## config.mk

```make
export PLATFORM = ihp-sg13g2
export DESIGN_NAME = pe_row_edge_driver
export DESIGN_NICKNAME = d
export VERILOG_FILES = /design/src/rtl/pe_row_edge_driver.sv
export SDC_FILE = /design/constraint.sdc
export NUM_CORES = 1
export LEC_CHECK = 0
export BUFFER_PORTS_ARGS = -buffer_cell sg13g2_buf_2
export CORE_ASPECT_RATIO = 1.75
export CORE_MARGIN = 22
export CORE_UTILIZATION = 40
export DETAILED_ROUTE_END_ITERATION = 6
export GPL_TIMING_DRIVEN = 0
export HOLD_SLACK_MARGIN = 0.02
export SLEW_MARGIN = 25
export SYNTH_ARGS = -nofsm -noshare
export SYNTH_HDL_FRONTEND = slang
export SYNTH_SLANG_ARGS = --single-unit
```

## constraint.sdc

```tcl
create_clock -name clk -period 4.8 [get_ports clk]
set_clock_uncertainty 0.2 [all_clocks]
set_input_delay 0.24 -clock clk [delete_from_list [all_inputs] [get_ports clk]]
set_output_delay 0.24 -clock clk [all_outputs]
set_load 0.02 [all_outputs]
```

## src/rtl/pe_row_edge_driver.sv

```systemverilog
// West-edge driver/collector for one systolic PE row: streams activations in, buffers drained results out.
// Optional drain watchdog enabled by defining PE_ROW_DRAIN_WATCHDOG_EN.
module pe_row_edge_driver #(
  parameter int DATA_WIDTH    = 16,
  parameter int ROW_PES       = 8,
  parameter int LEN_WIDTH     = 10,
  parameter int DRAIN_TIMEOUT = 1024
) (
  input  logic                  clk,
  input  logic                  rst_n,
  input  logic                  start_i,
  input  logic [LEN_WIDTH-1:0]  vec_len_i,
  output logic                  busy_o,
  output logic                  done_o,
  output logic                  error_o,
  input  logic [DATA_WIDTH-1:0] s_act_data_i,
  input  logic                  s_act_valid_i,
  output logic                  s_act_ready_o,
  output logic                  clear_all_o,
  output logic [DATA_WIDTH-1:0] act_o,
  output logic                  ACTIVATION_ENABLE_o,
  output logic                  END_SIGNAL_o,
  input  logic [DATA_WIDTH-1:0] data_i,
  input  logic                  data_valid_i,
  output logic [DATA_WIDTH-1:0] m_res_data_o,
  output logic                  m_res_valid_o,
  input  logic                  m_res_ready_i
);

  typedef enum logic [2:0] {IDLE, CLEAR, STREAM, DRAIN, FLUSH} state_t;

  localparam int PTR_W = (ROW_PES > 1) ? $clog2(ROW_PES) : 1;
  localparam int CNT_W = $clog2(ROW_PES + 1);

  state_t                state, state_nxt;
  logic [LEN_WIDTH-1:0]  len_q, elem_cnt;
  logic [CNT_W-1:0]      cap_cnt, fifo_cnt;
  logic [PTR_W-1:0]      wr_ptr, rd_ptr;
  logic [DATA_WIDTH-1:0] mem [ROW_PES];
  logic [DATA_WIDTH-1:0] act_p1;
  logic                  vld_p1, end_p1, done_p1, error_p1;
  logic                  act_xfer, last_xfer, cap, pop, fifo_empty;
  logic                  drain_done, timeout, abort;

  function automatic logic [PTR_W-1:0] ptr_inc(input logic [PTR_W-1:0] p);
    return (p == PTR_W'(ROW_PES - 1)) ? '0 : p + PTR_W'(1);
  endfunction

  assign act_xfer   = (state == STREAM) && s_act_valid_i;
  assign last_xfer  = act_xfer && (elem_cnt == len_q - LEN_WIDTH'(1));
  assign cap        = (state == DRAIN) && data_valid_i;
  assign drain_done = cap && (cap_cnt == CNT_W'(ROW_PES - 1));
  assign fifo_empty = (fifo_cnt == '0);
  assign pop        = !fifo_empty && m_res_ready_i;
  // A drain that completes in the same cycle the watchdog fires counts as success.
  assign abort      = timeout && !drain_done;

`ifdef PE_ROW_DRAIN_WATCHDOG_EN
  localparam int WD_W = $clog2(DRAIN_TIMEOUT + 1);
  logic [WD_W-1:0] wd_cnt;

  always_ff @(posedge clk or negedge rst_n) begin
    if (!rst_n)              wd_cnt <= '0;
    else if (state != DRAIN) wd_cnt <= '0;
    else                     wd_cnt <= wd_cnt + WD_W'(1);
  end

  assign timeout = (state == DRAIN) && (wd_cnt == WD_W'(DRAIN_TIMEOUT - 1));
`else
  // Constant-false; keeps the FSM identical in both builds.
  assign timeout = (DRAIN_TIMEOUT < 0);
`endif

  always_ff @(posedge clk or negedge rst_n) begin
    if (!rst_n) state <= IDLE;
    else        state <= state_nxt;
  end

  always_comb begin
    state_nxt = state;
    case (state)
      IDLE:    if (start_i && (vec_len_i != '0)) state_nxt = CLEAR;
      CLEAR:   state_nxt = STREAM;
      STREAM:  if (last_xfer) state_nxt = DRAIN;
      DRAIN:   if (drain_done) state_nxt = FLUSH;
               else if (abort) state_nxt = IDLE;
      FLUSH:   if (fifo_empty) state_nxt = IDLE;
      default: state_nxt = IDLE;
    endcase
  end

  always_comb begin
    busy_o        = (state != IDLE);
    clear_all_o   = (state == CLEAR);
    s_act_ready_o = (state == STREAM);
  end

  // Stage p1: activation register into PE0 and job counters.
  always_ff @(posedge clk or negedge rst_n) begin
    if (!rst_n) begin
      len_q    <= '0;
      elem_cnt <= '0;
      cap_cnt  <= '0;
      act_p1   <= '0;
      vld_p1   <= 1'b0;
      end_p1   <= 1'b0;
      done_p1  <= 1'b0;
      error_p1 <= 1'b0;
    end else begin
      if (state == IDLE && start_i && vec_len_i != '0) len_q <= vec_len_i;
      if (state == CLEAR)  elem_cnt <= '0;
      else if (act_xfer)   elem_cnt <= elem_cnt + LEN_WIDTH'(1);
      if (state == CLEAR)  cap_cnt <= '0;
      else if (cap)        cap_cnt <= cap_cnt + CNT_W'(1);
      if (act_xfer) act_p1 <= s_act_data_i;
      vld_p1   <= act_xfer;
      end_p1   <= last_xfer;
      done_p1  <= (state == FLUSH) && fifo_empty;
      error_p1 <= abort;
    end
  end

  always_ff @(posedge clk or negedge rst_n) begin
    if (!rst_n) begin
      wr_ptr   <= '0;
      rd_ptr   <= '0;
      fifo_cnt <= '0;
    end else if (abort) begin
      wr_ptr   <= '0;
      rd_ptr   <= '0;
      fifo_cnt <= '0;
    end else begin
      if (cap) wr_ptr <= ptr_inc(wr_ptr);
      if (pop) rd_ptr <= ptr_inc(rd_ptr);
      fifo_cnt <= fifo_cnt + CNT_W'(cap) - CNT_W'(pop);
    end
  end

  always_ff @(posedge clk) begin
    if (cap) mem[wr_ptr] <= data_i;
  end

  assign act_o               = act_p1;
  assign ACTIVATION_ENABLE_o = vld_p1;
  assign END_SIGNAL_o        = end_p1;
  assign done_o              = done_p1;
  assign error_o             = error_p1;
  assign m_res_valid_o       = !fifo_empty;
  assign m_res_data_o        = fifo_empty ? '0 : mem[rd_ptr];

endmodule
```

==> results of run 1 <==
-- metal layers --
| layer | up-vias | global-route usage [%] | part of all wire, % |
|---|---|---|---|
| Metal1 | 2964 | - | - |
| Metal2 | 2509 | 18.1 | 58 |
| Metal3 | 40 | 9.82 | 41 |
| Metal4 | 2 | 0.0150 | 1.2 |
| Metal5 | - | 0 | 0.095 |
-- sequential cells by signal, indices dropped and copies added, names as in the netlist --
name                 count
ACTIVATION_ENABLE_o      1
END_SIGNAL_o             1
act_o                   16
cap_cnt                  4
done_o                   1
elem_cnt                10
fifo_cnt                 4
len_q                   10
mem                    128
rd_ptr                   3
state                    3
wr_ptr                   3
-- layout make-up --
type	instances	area (sq um)	share of cell area [%]
inverters	14	76.2	0.386
tie cells	129	936	4.74
plain buffers	58	606	3.07
clock inverters	8	43.5	0.221
clock buffers	49	1500	7.62
multi-input cells	379	5930	30.0
flip-flops and latches	184	9010	45.7
repair buffers	150	1630	8.27
-- power groups by stage --
stage | combinational, mW | sequential (mW) | clock, mW
final | 1.83 | 3.26 | 1.48
after detailed placement | 1.82 | 3.28 | 0
after CTS | 1.86 | 3.27 | 1.49
after global placement | 1.77 | 3.27 | 0
after floorplan | 1.30 | 3.24 | 0
after global routing | 1.99 | 3.32 | 1.56
-- stage by stage --
stage               instance area, sq um  hold slack, ns  power [mW]  utilization, %  worst slack [ns]
global placement                   17200           0.101        5.03            44.2              2.87
global route                       19700          0.0461        6.87            50.7              2.08
finish                             19700          0.0525        6.57            50.7              2.21
CTS                                19700          0.0381        6.62            50.7              2.15
floorplan                          16600          0.0806        4.54               -              3.27
detailed placement                 17400           0.103        5.11            44.8              2.55
-- cells by family after synthesis --
| logic type | Yosys count |
|---|---|
| other | 2 |
| XOR/XNOR | 27 |
| buffers and inverters | 72 |
| flip-flops | 184 |
| multiplexers | 187 |
| AND/OR/NAND/NOR | 127 |
| AO/OA/AOI/OAI | 38 |
-- synthesized netlist by cell type (all sizes together), types with 3 or more instances --
master	number
a21oi	23
a22oi	3
and2	5
and3	6
buf	58
dfrbpq	184
inv	14
mux2	155
mux4	32
nand2	30
nand2b	19
nand3	13
nand3b	3
nand4	3
nor2	26
nor2b	4
nor3	3
nor4	11
o21ai	12
xnor2	15
xor2	12
-- cell usage in the layout (no fill, tap or decap), types with 3 or more instances in the layout --
master	n
xor2_1	12
mux4_1	32
nand2_1	30
inv_1	22
nand4_1	3
dfrbpq_1	184
a21oi_1	22
buf_8	37
mux2_1	155
nand2b_1	19
tiehi	128
dlygate4sd3_1	46
o21ai_1	12
nand3_1	13
buf_16	17
a22oi_1	3
nor3_1	3
buf_4	8
nor4_1	9
buf_1	66
nor2b_1	3
and2_1	5
buf_2	83
xnor2_1	15
nand3b_1	3
and3_1	6
nor2_1	24
-- worst max-delay path by stage --
stage,end,depth (start not counted),from,slack [ns]
2_1_floorplan,m_res_data_o[6],5,rd_ptr[0]$_DFFE_PN0P_,3.27
3_3_place_gp,m_res_data_o[15],6,rd_ptr[0]$_DFFE_PN0P_,2.87
3_5_place_dp,m_res_data_o[15],7,rd_ptr[0]$_DFFE_PN0P_,2.55
4_1_cts,m_res_data_o[15],7,rd_ptr[0]$_DFFE_PN0P_,2.15
5_1_grt,m_res_data_o[15],7,rd_ptr[0]$_DFFE_PN0P_,2.08
6_report,m_res_data_o[15],7,rd_ptr[0]$_DFFE_PN0P_,2.21
==> results.cfg, run 1 <==
[detailed_routing]
route.detailed.drc = 0
dr.pass1.iters = 4
metal4_length_um = 354
vias = 5515
drt-metal2-wl_um = 17100
wl_per_cell_um = 30.4
wl_metal3_um = 12100
routed_wl_um = 29600
ant_nets = 0
drt_iter0_drc = 210
vias_per_cell = 5.68

[hold_path]
hp-class = input pin to async pin

[global_route]
grt_pass1_vias = 5971
grt_start_max_net_pins = 17
antenna_found_initial = 0
grt_pass1_wl_um = 44000
grt-ovfl-total = 0
grt.total_usage_pct = 6.78

[floorplan]
rows = 69
coreArea_sq_um = 38900
fp.dieArea_sq_um = 59100
die_w_um = 193
die_h_um = 306
taps = 0
initial_core_util_pct = 40.2
io_pins = 88

[pwr]
pwr-share-clk_pct = 22.5
sequentialPowerShare_pct = 49.6
p_leak_nw = 1350
ir_worst_vdd_mv = 7.53
comb_power_share_pct = 27.8
p_sw_mw = 1.53
p_per_area_nw_per_um2 = 333
p_int_mw = 5.04
switching_share_pct = 23.3

[synth]
yosys.area.top_type = dfrbpq_1
synth-compound-area-share_pct = 2.27
synthMuxAreaShare_pct = 25.8
ys.flop_type = dfrbpq_1
avgSynthCellArea_sq_um = 24.6
synth-seq-cells = 184
ys_seq_area_share_pct = 57.6
synth_top_area_share_pct = 57.6
ys_types = 34
synth-simple-area-share_pct = 7.36
synth_comb_area_leader = multiplexers
syn_inst = 637
synth.area.top_cells = dfrbpq_1, mux2_1, mux4_1
synth_xor_area_share_pct = 2.51
syn_area_sq_um = 15600
ys_warn_count = 1

[place]
dp.final_hpwl_um = 21900
dpl.cell_count = 868
numPortBuffers = 70
gp_congestion = 0.507

[cts]
insertion_delay_ns = 0.37
hold_buffers = 46
cts_tree = done
cts.sinks = 184
clk_path_buf_depth = 3
cts_buffers = 49
cts_root_buf = buf_8
clkTransAtPathRegs_ns = 0.03
cts_resized = 0
cts_max_level = 5
cts_setup_buffers = 0

[sta]
period_needed_ns = 2.59
setup_viol = 0
maxSlewHeadroom_pct = 80.4
fmax_mhz = 386
tightest_slew_ns = 0.491
finalCritPeriodShare_pct = 54.0
drv_fanout = 1
rsz0062_at_grt = false
finalSetupTns_ns = 0
drv_slew = 0
hold_viol_final = 0

[final_layout]
n_fill_cell = 2086
fin_nets = 1013
drive_gt1_share_pct = 15.6
layout.cells.non_filler = 971
n_antenna_cell = 0
area.growth.synth_to_final_pct = 26.2

[critical_path]
cp_max_fo = 8
slowest_stage = buf_1
worst-path-buf-inv = 4
criticalPathCategory = register to output pin
worstReg2RegEnd = mem[3][10]$_DFFE_PP_
worstSetupEndpointType = output pin
critPathTopFamily = buffers and inverters
cp_slowest_stage_delay_ns = 0.42
startpoint_type = register
r2r_cells = 11
timing.rr.start = state[1]$_DFFE_PN0P_
ff2ff_setup_slack_ns = 2.60
arrival_ns = 2.15
crit_required_ns = 4.36
crit_chain = buf_1 -> buf_2 -> buf_1 -> mux4_1 -> nand2_1 -> a21oi_1 -> buf_2

[run_status]
violations = max-fanout violations
outcome = finished with violations

[flow_run]
drv_cap = 0
(Power assumes the default switching activity.)
==> inputs of run 2 (changes only) <==
Settings changed: ABC_AREA from default to 1.
Clock period 4.8 ns to 2.5 ns, I/O delays scaled along.
==> results.cfg, run 2 <==
[final_layout]
regMostFlops = mem
seq_area_sq_um = 9010
drive_gt1_share_pct = 11.1
n_antenna_cell = 0
largest_register_ffs = 128
n_fill_cell = 2087
finish.utilization_pct = 52.5
area.growth.synth_to_final_pct = 29.1
fin_nets = 1353
layout.cells.non_filler = 1311
fin_area_sq_um = 20000
final_common_cell = nand2_1
multi_input_area_sq_um = 5810
final_cell_mix = nand2_1, dfrbpq_1, o21ai_1

[sta]
tightest_slew_ns = 0.296
maxSlewHeadroom_pct = 88.2
drv_fanout = 1
setup_viol = 0
finalSetupTns_ns = 0
drv_slew = 0
fmax_mhz = 428
rsz0062_at_grt = false
finalCritPeriodShare_pct = 93.4
period_needed_ns = 2.34
hold_viol_final = 0
whs_ns = 0.0856

[pwr]
comb_power_share_pct = 27.1
pwr-share-clk_pct = 23.6
ir_worst_vdd_mv = 7.40
p_sw_mw = 3.30
p_per_area_nw_per_um2 = 605
p_int_mw = 8.82
sequentialPowerShare_pct = 49.3
p_leak_nw = 1270
switching_share_pct = 27.2

[global_route]
grt.total_usage_pct = 8.68
grt_pass1_wl_um = 55900
antenna_found_initial = 0
grt_pass1_vias = 7531
grt_start_max_net_pins = 17
grt-ovfl-total = 0

[critical_path]
crit_chain = buf_1 -> buf_1 -> nor2_1 -> buf_1 -> buf_1 -> a22oi_1 -> nand3_1 -> and3_1 -> buf_2
criticalPathCategory = register to output pin
worstSetupEndpointType = output pin
arrival_ns = 2.01
crit_path_frequent_cell = buf_1
startpoint_type = register
cp_slowest_stage_delay_ns = 0.25
cp_max_fo = 8
critPathTopFamily = buffers and inverters
worst-path-buf-inv = 5
crit_required_ns = 2.17
slowest_stage = nor2_1

[synth]
avgSynthCellArea_sq_um = 16.7
yosys.area.top_type = dfrbpq_1
ys_warn_count = 1
syn_inst = 931
synth.area.top_cells = dfrbpq_1, nand2_1, o21ai_1
ys_types = 26
synth-seq-cells = 184
yosysMostFrequentCell = nand2_1
synth_top_area_share_pct = 58.1
ys_seq_area_share_pct = 58.1
syn_area_sq_um = 15500
ys_top_cells_by_count = nand2_1, dfrbpq_1, o21ai_1
ys.flop_type = dfrbpq_1

[cts]
cts_max_level = 5
cts_tree = done
cts.sinks = 184
clk_path_buf_depth = 3
insertion_delay_ns = 0.37
clkTransAtPathRegs_ns = 0.03
cts_buffers = 49
cts_root_buf = buf_8
cts_setup_buffers = 0

[detailed_routing]
metal4_length_um = 3040
dr.pass1.iters = 4
vias = 7698
drt_iter0_drc = 530
drt-metal2-wl_um = 20700
routed_wl_um = 38200
wl_metal3_um = 14500
route.detailed.drc = 0
wl_per_cell_um = 29.1
ant_nets = 0
vias_per_cell = 5.87

[floorplan]
taps = 0
io_pins = 88
coreArea_sq_um = 38100
initial_core_util_pct = 40.7
die_h_um = 305
fp.dieArea_sq_um = 58700
rows = 68
die_w_um = 193

[place]
numPortBuffers = 86
dp.final_hpwl_um = 29200
dpl.cell_count = 1203
gp_congestion = 0.509
placed_cell_area_sq_um = 17600

[hold_path]
hp-class = register to register

[run_status]
violations = max-fanout violations
outcome = finished with violations

[flow_run]
drv_cap = 0
run 2: path summary, 6_finish.rpt:
check,start,end,slack (ns),cells past startpoint
worst max-delay path,rd_ptr[0]$_DFFE_PN0P_,m_res_data_o[13],0.16,9
worst min-delay path,mem[4][11]$_DFFE_PP_,mem[4][11]$_DFFE_PP_,0.09,2
worst max register to register,state[1]$_DFFE_PN0P_,mem[3][3]$_DFFE_PP_,0.67,9
worst min register to register,mem[4][11]$_DFFE_PP_,mem[4][11]$_DFFE_PP_,0.09,2
max in group asynchronous,rst_n,elem_cnt[1]$_DFFE_PN0P_,1.12,6
min in group asynchronous,rst_n,state[1]$_DFFE_PN0P_,0.21,3
run 2: per-stage QoR:
stage / total power [mW] / setup slack [ns]
after floorplan: 7.91 / 1.07
after global placement: 8.99 / 0.655
after detailed placement: 9.21 / 0.526
after CTS: 12.1 / 0.106
after global routing: 12.7 / 0.00740
final: 12.1 / 0.164
run 2: tightest hold or removal path: cells and delay by family (launching register included):
kind | cells | cell delay [ns]
flops | 1 | 0.17
simple gates | 1 | 0.04
compound gates | 1 | 0.04
run 2: layout make-up:
| type | instances | area share [%] |
|---|---|---|
| Multi-Input combinational cell | 639 | 29.0 |
| Inverter | 54 | 1.47 |
| Clock inverter | 8 | 0.217 |
| Clock buffer | 49 | 7.51 |
| Buffer | 52 | 1.92 |
| Tie cell | 129 | 4.67 |
| Sequential cell | 184 | 45.0 |
| Timing Repair Buffer | 196 | 10.2 |
run 2: timing repair:
item | CTS | global route
hold endpoints to repair | 174 | 0
hold buffers | 51 | 0
gates resized for setup | 0 | 3
endpoints found under the setup margin | 0 | 7
run 2: power groups by stage:
stage               clock network [mW]  logic, mW  registers, mW
floorplan                            0       1.95           5.96
global route                      2.99       3.63           6.05
CTS                               2.87       3.29           5.97
detailed placement                   0       3.20           6.00
global placement                     0       3.01           5.98
finish                            2.86       3.29           5.98
run 2: kinds of logic (layout without fill, tap and decap cells):
family / Yosys count / count (layout) / share of synthesized area [%]
and+or+nand+nor: 412 / 412 / 22.1
AOI/OAI and AO/OA: 189 / 189 / 11.4
DFF: 184 / 184 / 58.1
buffers and inverters: 106 / 359 / 4.37
xor gates and xnor gates: 20 / 20 / 1.87
muxes: 18 / 18 / 2.11
other: 2 / 129 / 0.0936
run 2: metal layers:
metal,share of wire [%],GRT usage [%],vias to the layer above
Metal5,0,0,-
Metal4,8.0,0.983,0
Metal3,38,11.6,288
Metal2,54,23.5,3526
Metal1,-,-,3884
==> inputs of run 3 (changes only) <==
Settings changed: CORE_ASPECT_RATIO 1.75 to default, CTS_CLUSTER_DIAMETER from default to 50.
Clock period 2.5 ns to 2.4 ns, I/O delays scaled along.
==> results.cfg, run 3 (synthesis results as in run 2) <==
[run_status]
outcome = finished with violations
violations = max-fanout violations

[cts]
clk_path_buf_depth = 3
insertion_delay_ns = 0.38
cts_max_level = 5
clkTransAtPathRegs_ns = 0.03
cts_root_buf = buf_8
cts_tree = done
cts_setup_buffers = 0
cts.sinks = 184
cts_buffers = 49

[global_route]
grt_pass1_wl_um = 56400
grt.total_usage_pct = 8.64
antenna_found_initial = 0
grt_pass1_vias = 7785
grt_start_max_net_pins = 17
grt-ovfl-total = 0

[critical_path]
cp_max_fo = 8
r2r_cells = 12
timing.rr.start = len_q[0]$_DFFE_PN0P_
ff2ff_setup_slack_ns = 0.40
worstSetupEndpointType = output pin
crit_required_ns = 2.08
arrival_ns = 1.92
startpoint_type = register
criticalPathCategory = register to output pin
worstReg2RegEnd = state[0]$_DFFE_PN0P_

[hold_path]
hp-class = register to register
min_to = mem[4][6]$_DFFE_PP_
hp-start = mem[4][6]$_DFFE_PP_
min_path_cells = 2

[detailed_routing]
routed_wl_um = 37600
route.detailed.drc = 0
vias_per_cell = 5.86
dr.pass1.iters = 4
wl_metal3_um = 15900
vias = 7689
wl_per_cell_um = 28.7
drt-metal2-wl_um = 19400
metal4_length_um = 2300
drt_iter0_drc = 524
ant_nets = 0

[place]
numPortBuffers = 86
dpl_worst_slack_ns = 0.501
gp_congestion = 0.513
dp.final_hpwl_um = 28400

[sta]
drv_fanout = 1
worst_slack_ns = 0.156
hold_viol_final = 0
setup_viol = 0
drv_slew = 0
finalSetupTns_ns = 0
rsz0062_at_grt = false
maxSlewHeadroom_pct = 88.8
fmax_mhz = 446
finalCritPeriodShare_pct = 93.5
period_needed_ns = 2.24
tightest_slew_ns = 0.281

[final_layout]
largest_register_ffs = 128
drive_gt1_share_pct = 10.9
regMostFlops = mem
final_cell_mix = nand2_1, dfrbpq_1, o21ai_1
fin_nets = 1353
final_common_cell = nand2_1
n_antenna_cell = 0
area.growth.synth_to_final_pct = 29.1

[floorplan]
coreArea_sq_um = 37900
io_pins = 88
taps = 0
die_w_um = 241
rows = 51
fp.dieArea_sq_um = 58000
die_h_um = 241
initial_core_util_pct = 40.9

[flow_run]
drv_cap = 0

[pwr]
p_per_area_nw_per_um2 = 625
ir_worst_vdd_mv = 14.8
p_leak_nw = 1240
run 3: changes by cell type in the layout (fill, tap and decap cells not counted):
| cell | change |
|---|---|
| buf_2 | -2 |
| buf_1 | +2 |
run 3: layer usage:
layer	track usage [%]	vias to the layer above	share of wire, %
Metal2	21.8	3561	52
Metal3	13.2	233	42
Metal5	0	-	0.064
Metal1	-	3893	-
Metal4	0.601	2	6.1
run 3: final cells by class:
cell class	count	area, sq um
Multi-Input combinational cell	639	5810
Clock buffer	49	1500
Timing Repair Buffer	196	2040
Inverter	54	294
Clock inverter	8	43.5
Tie cell	129	936
Sequential cell	184	9010
Fill cell	2120	17900
Buffer	52	385
run 3: what timing repair did:
item,in CTS,in global routing
endpoints found under the hold margin,194,0
setup endpoints to repair,0,1
hold buffers,51,0
gates resized for setup,0,1
run 3: worst max path at each step:
stage / from / end / slack [ns] / cells after the start
after CTS: fifo_cnt[2]$_DFF_PN0_ / m_res_data_o[5] / 0.07 / 8
after floorplan: len_q[0]$_DFFE_PN0P_ / state[2]$_DFFE_PN0P_ / 0.97 / 11
after global placement: state[1]$_DFFE_PN0P_ / mem[3][7]$_DFFE_PP_ / 0.66 / 8
after detailed placement: state[1]$_DFFE_PN0P_ / mem[3][6]$_DFFE_PP_ / 0.50 / 9
after global routing: fifo_cnt[2]$_DFF_PN0_ / m_res_data_o[5] / 0.02 / 8
final: fifo_cnt[2]$_DFF_PN0_ / m_res_data_o[5] / 0.16 / 8
run 3: power breakdown:
part	total [mW]	switching (mW)	internal, mW
Sequential	6.21	0.409	5.80
Clock	2.97	0.984	1.99
Combinational	3.33	1.94	1.39
Total	12.5	3.33	9.18
run 3: worst max-delay path, cell delays in order (launching register included):
cell and delay (ns):
dfrbpq_1 0.22, nor4_1 0.07, inv_1 0.04, buf_1 0.17, buf_1 0.27, buf_1 0.17, buf_1 0.24, and3_1 0.24
buf_2 0.13
run 3: through the flow:
| step | cell area, sq um | std cells | hold slack [ns] | total power [mW] | utilization, % |
|---|---|---|---|---|---|
| finish | 20000 | 1311 | 0.0867 | 12.5 | 52.8 |
| global route | 20000 | 1311 | 0.0510 | 13.1 | 52.8 |
| CTS | 20000 | 1311 | 0.0761 | 12.5 | 52.8 |
| detailed placement | 17600 | 1203 | 0.0788 | 9.48 | 46.5 |
| global placement | 17200 | 1144 | 0.0751 | 9.25 | 45.4 |
| floorplan | 16400 | 1058 | 0.0170 | 8.24 | - |
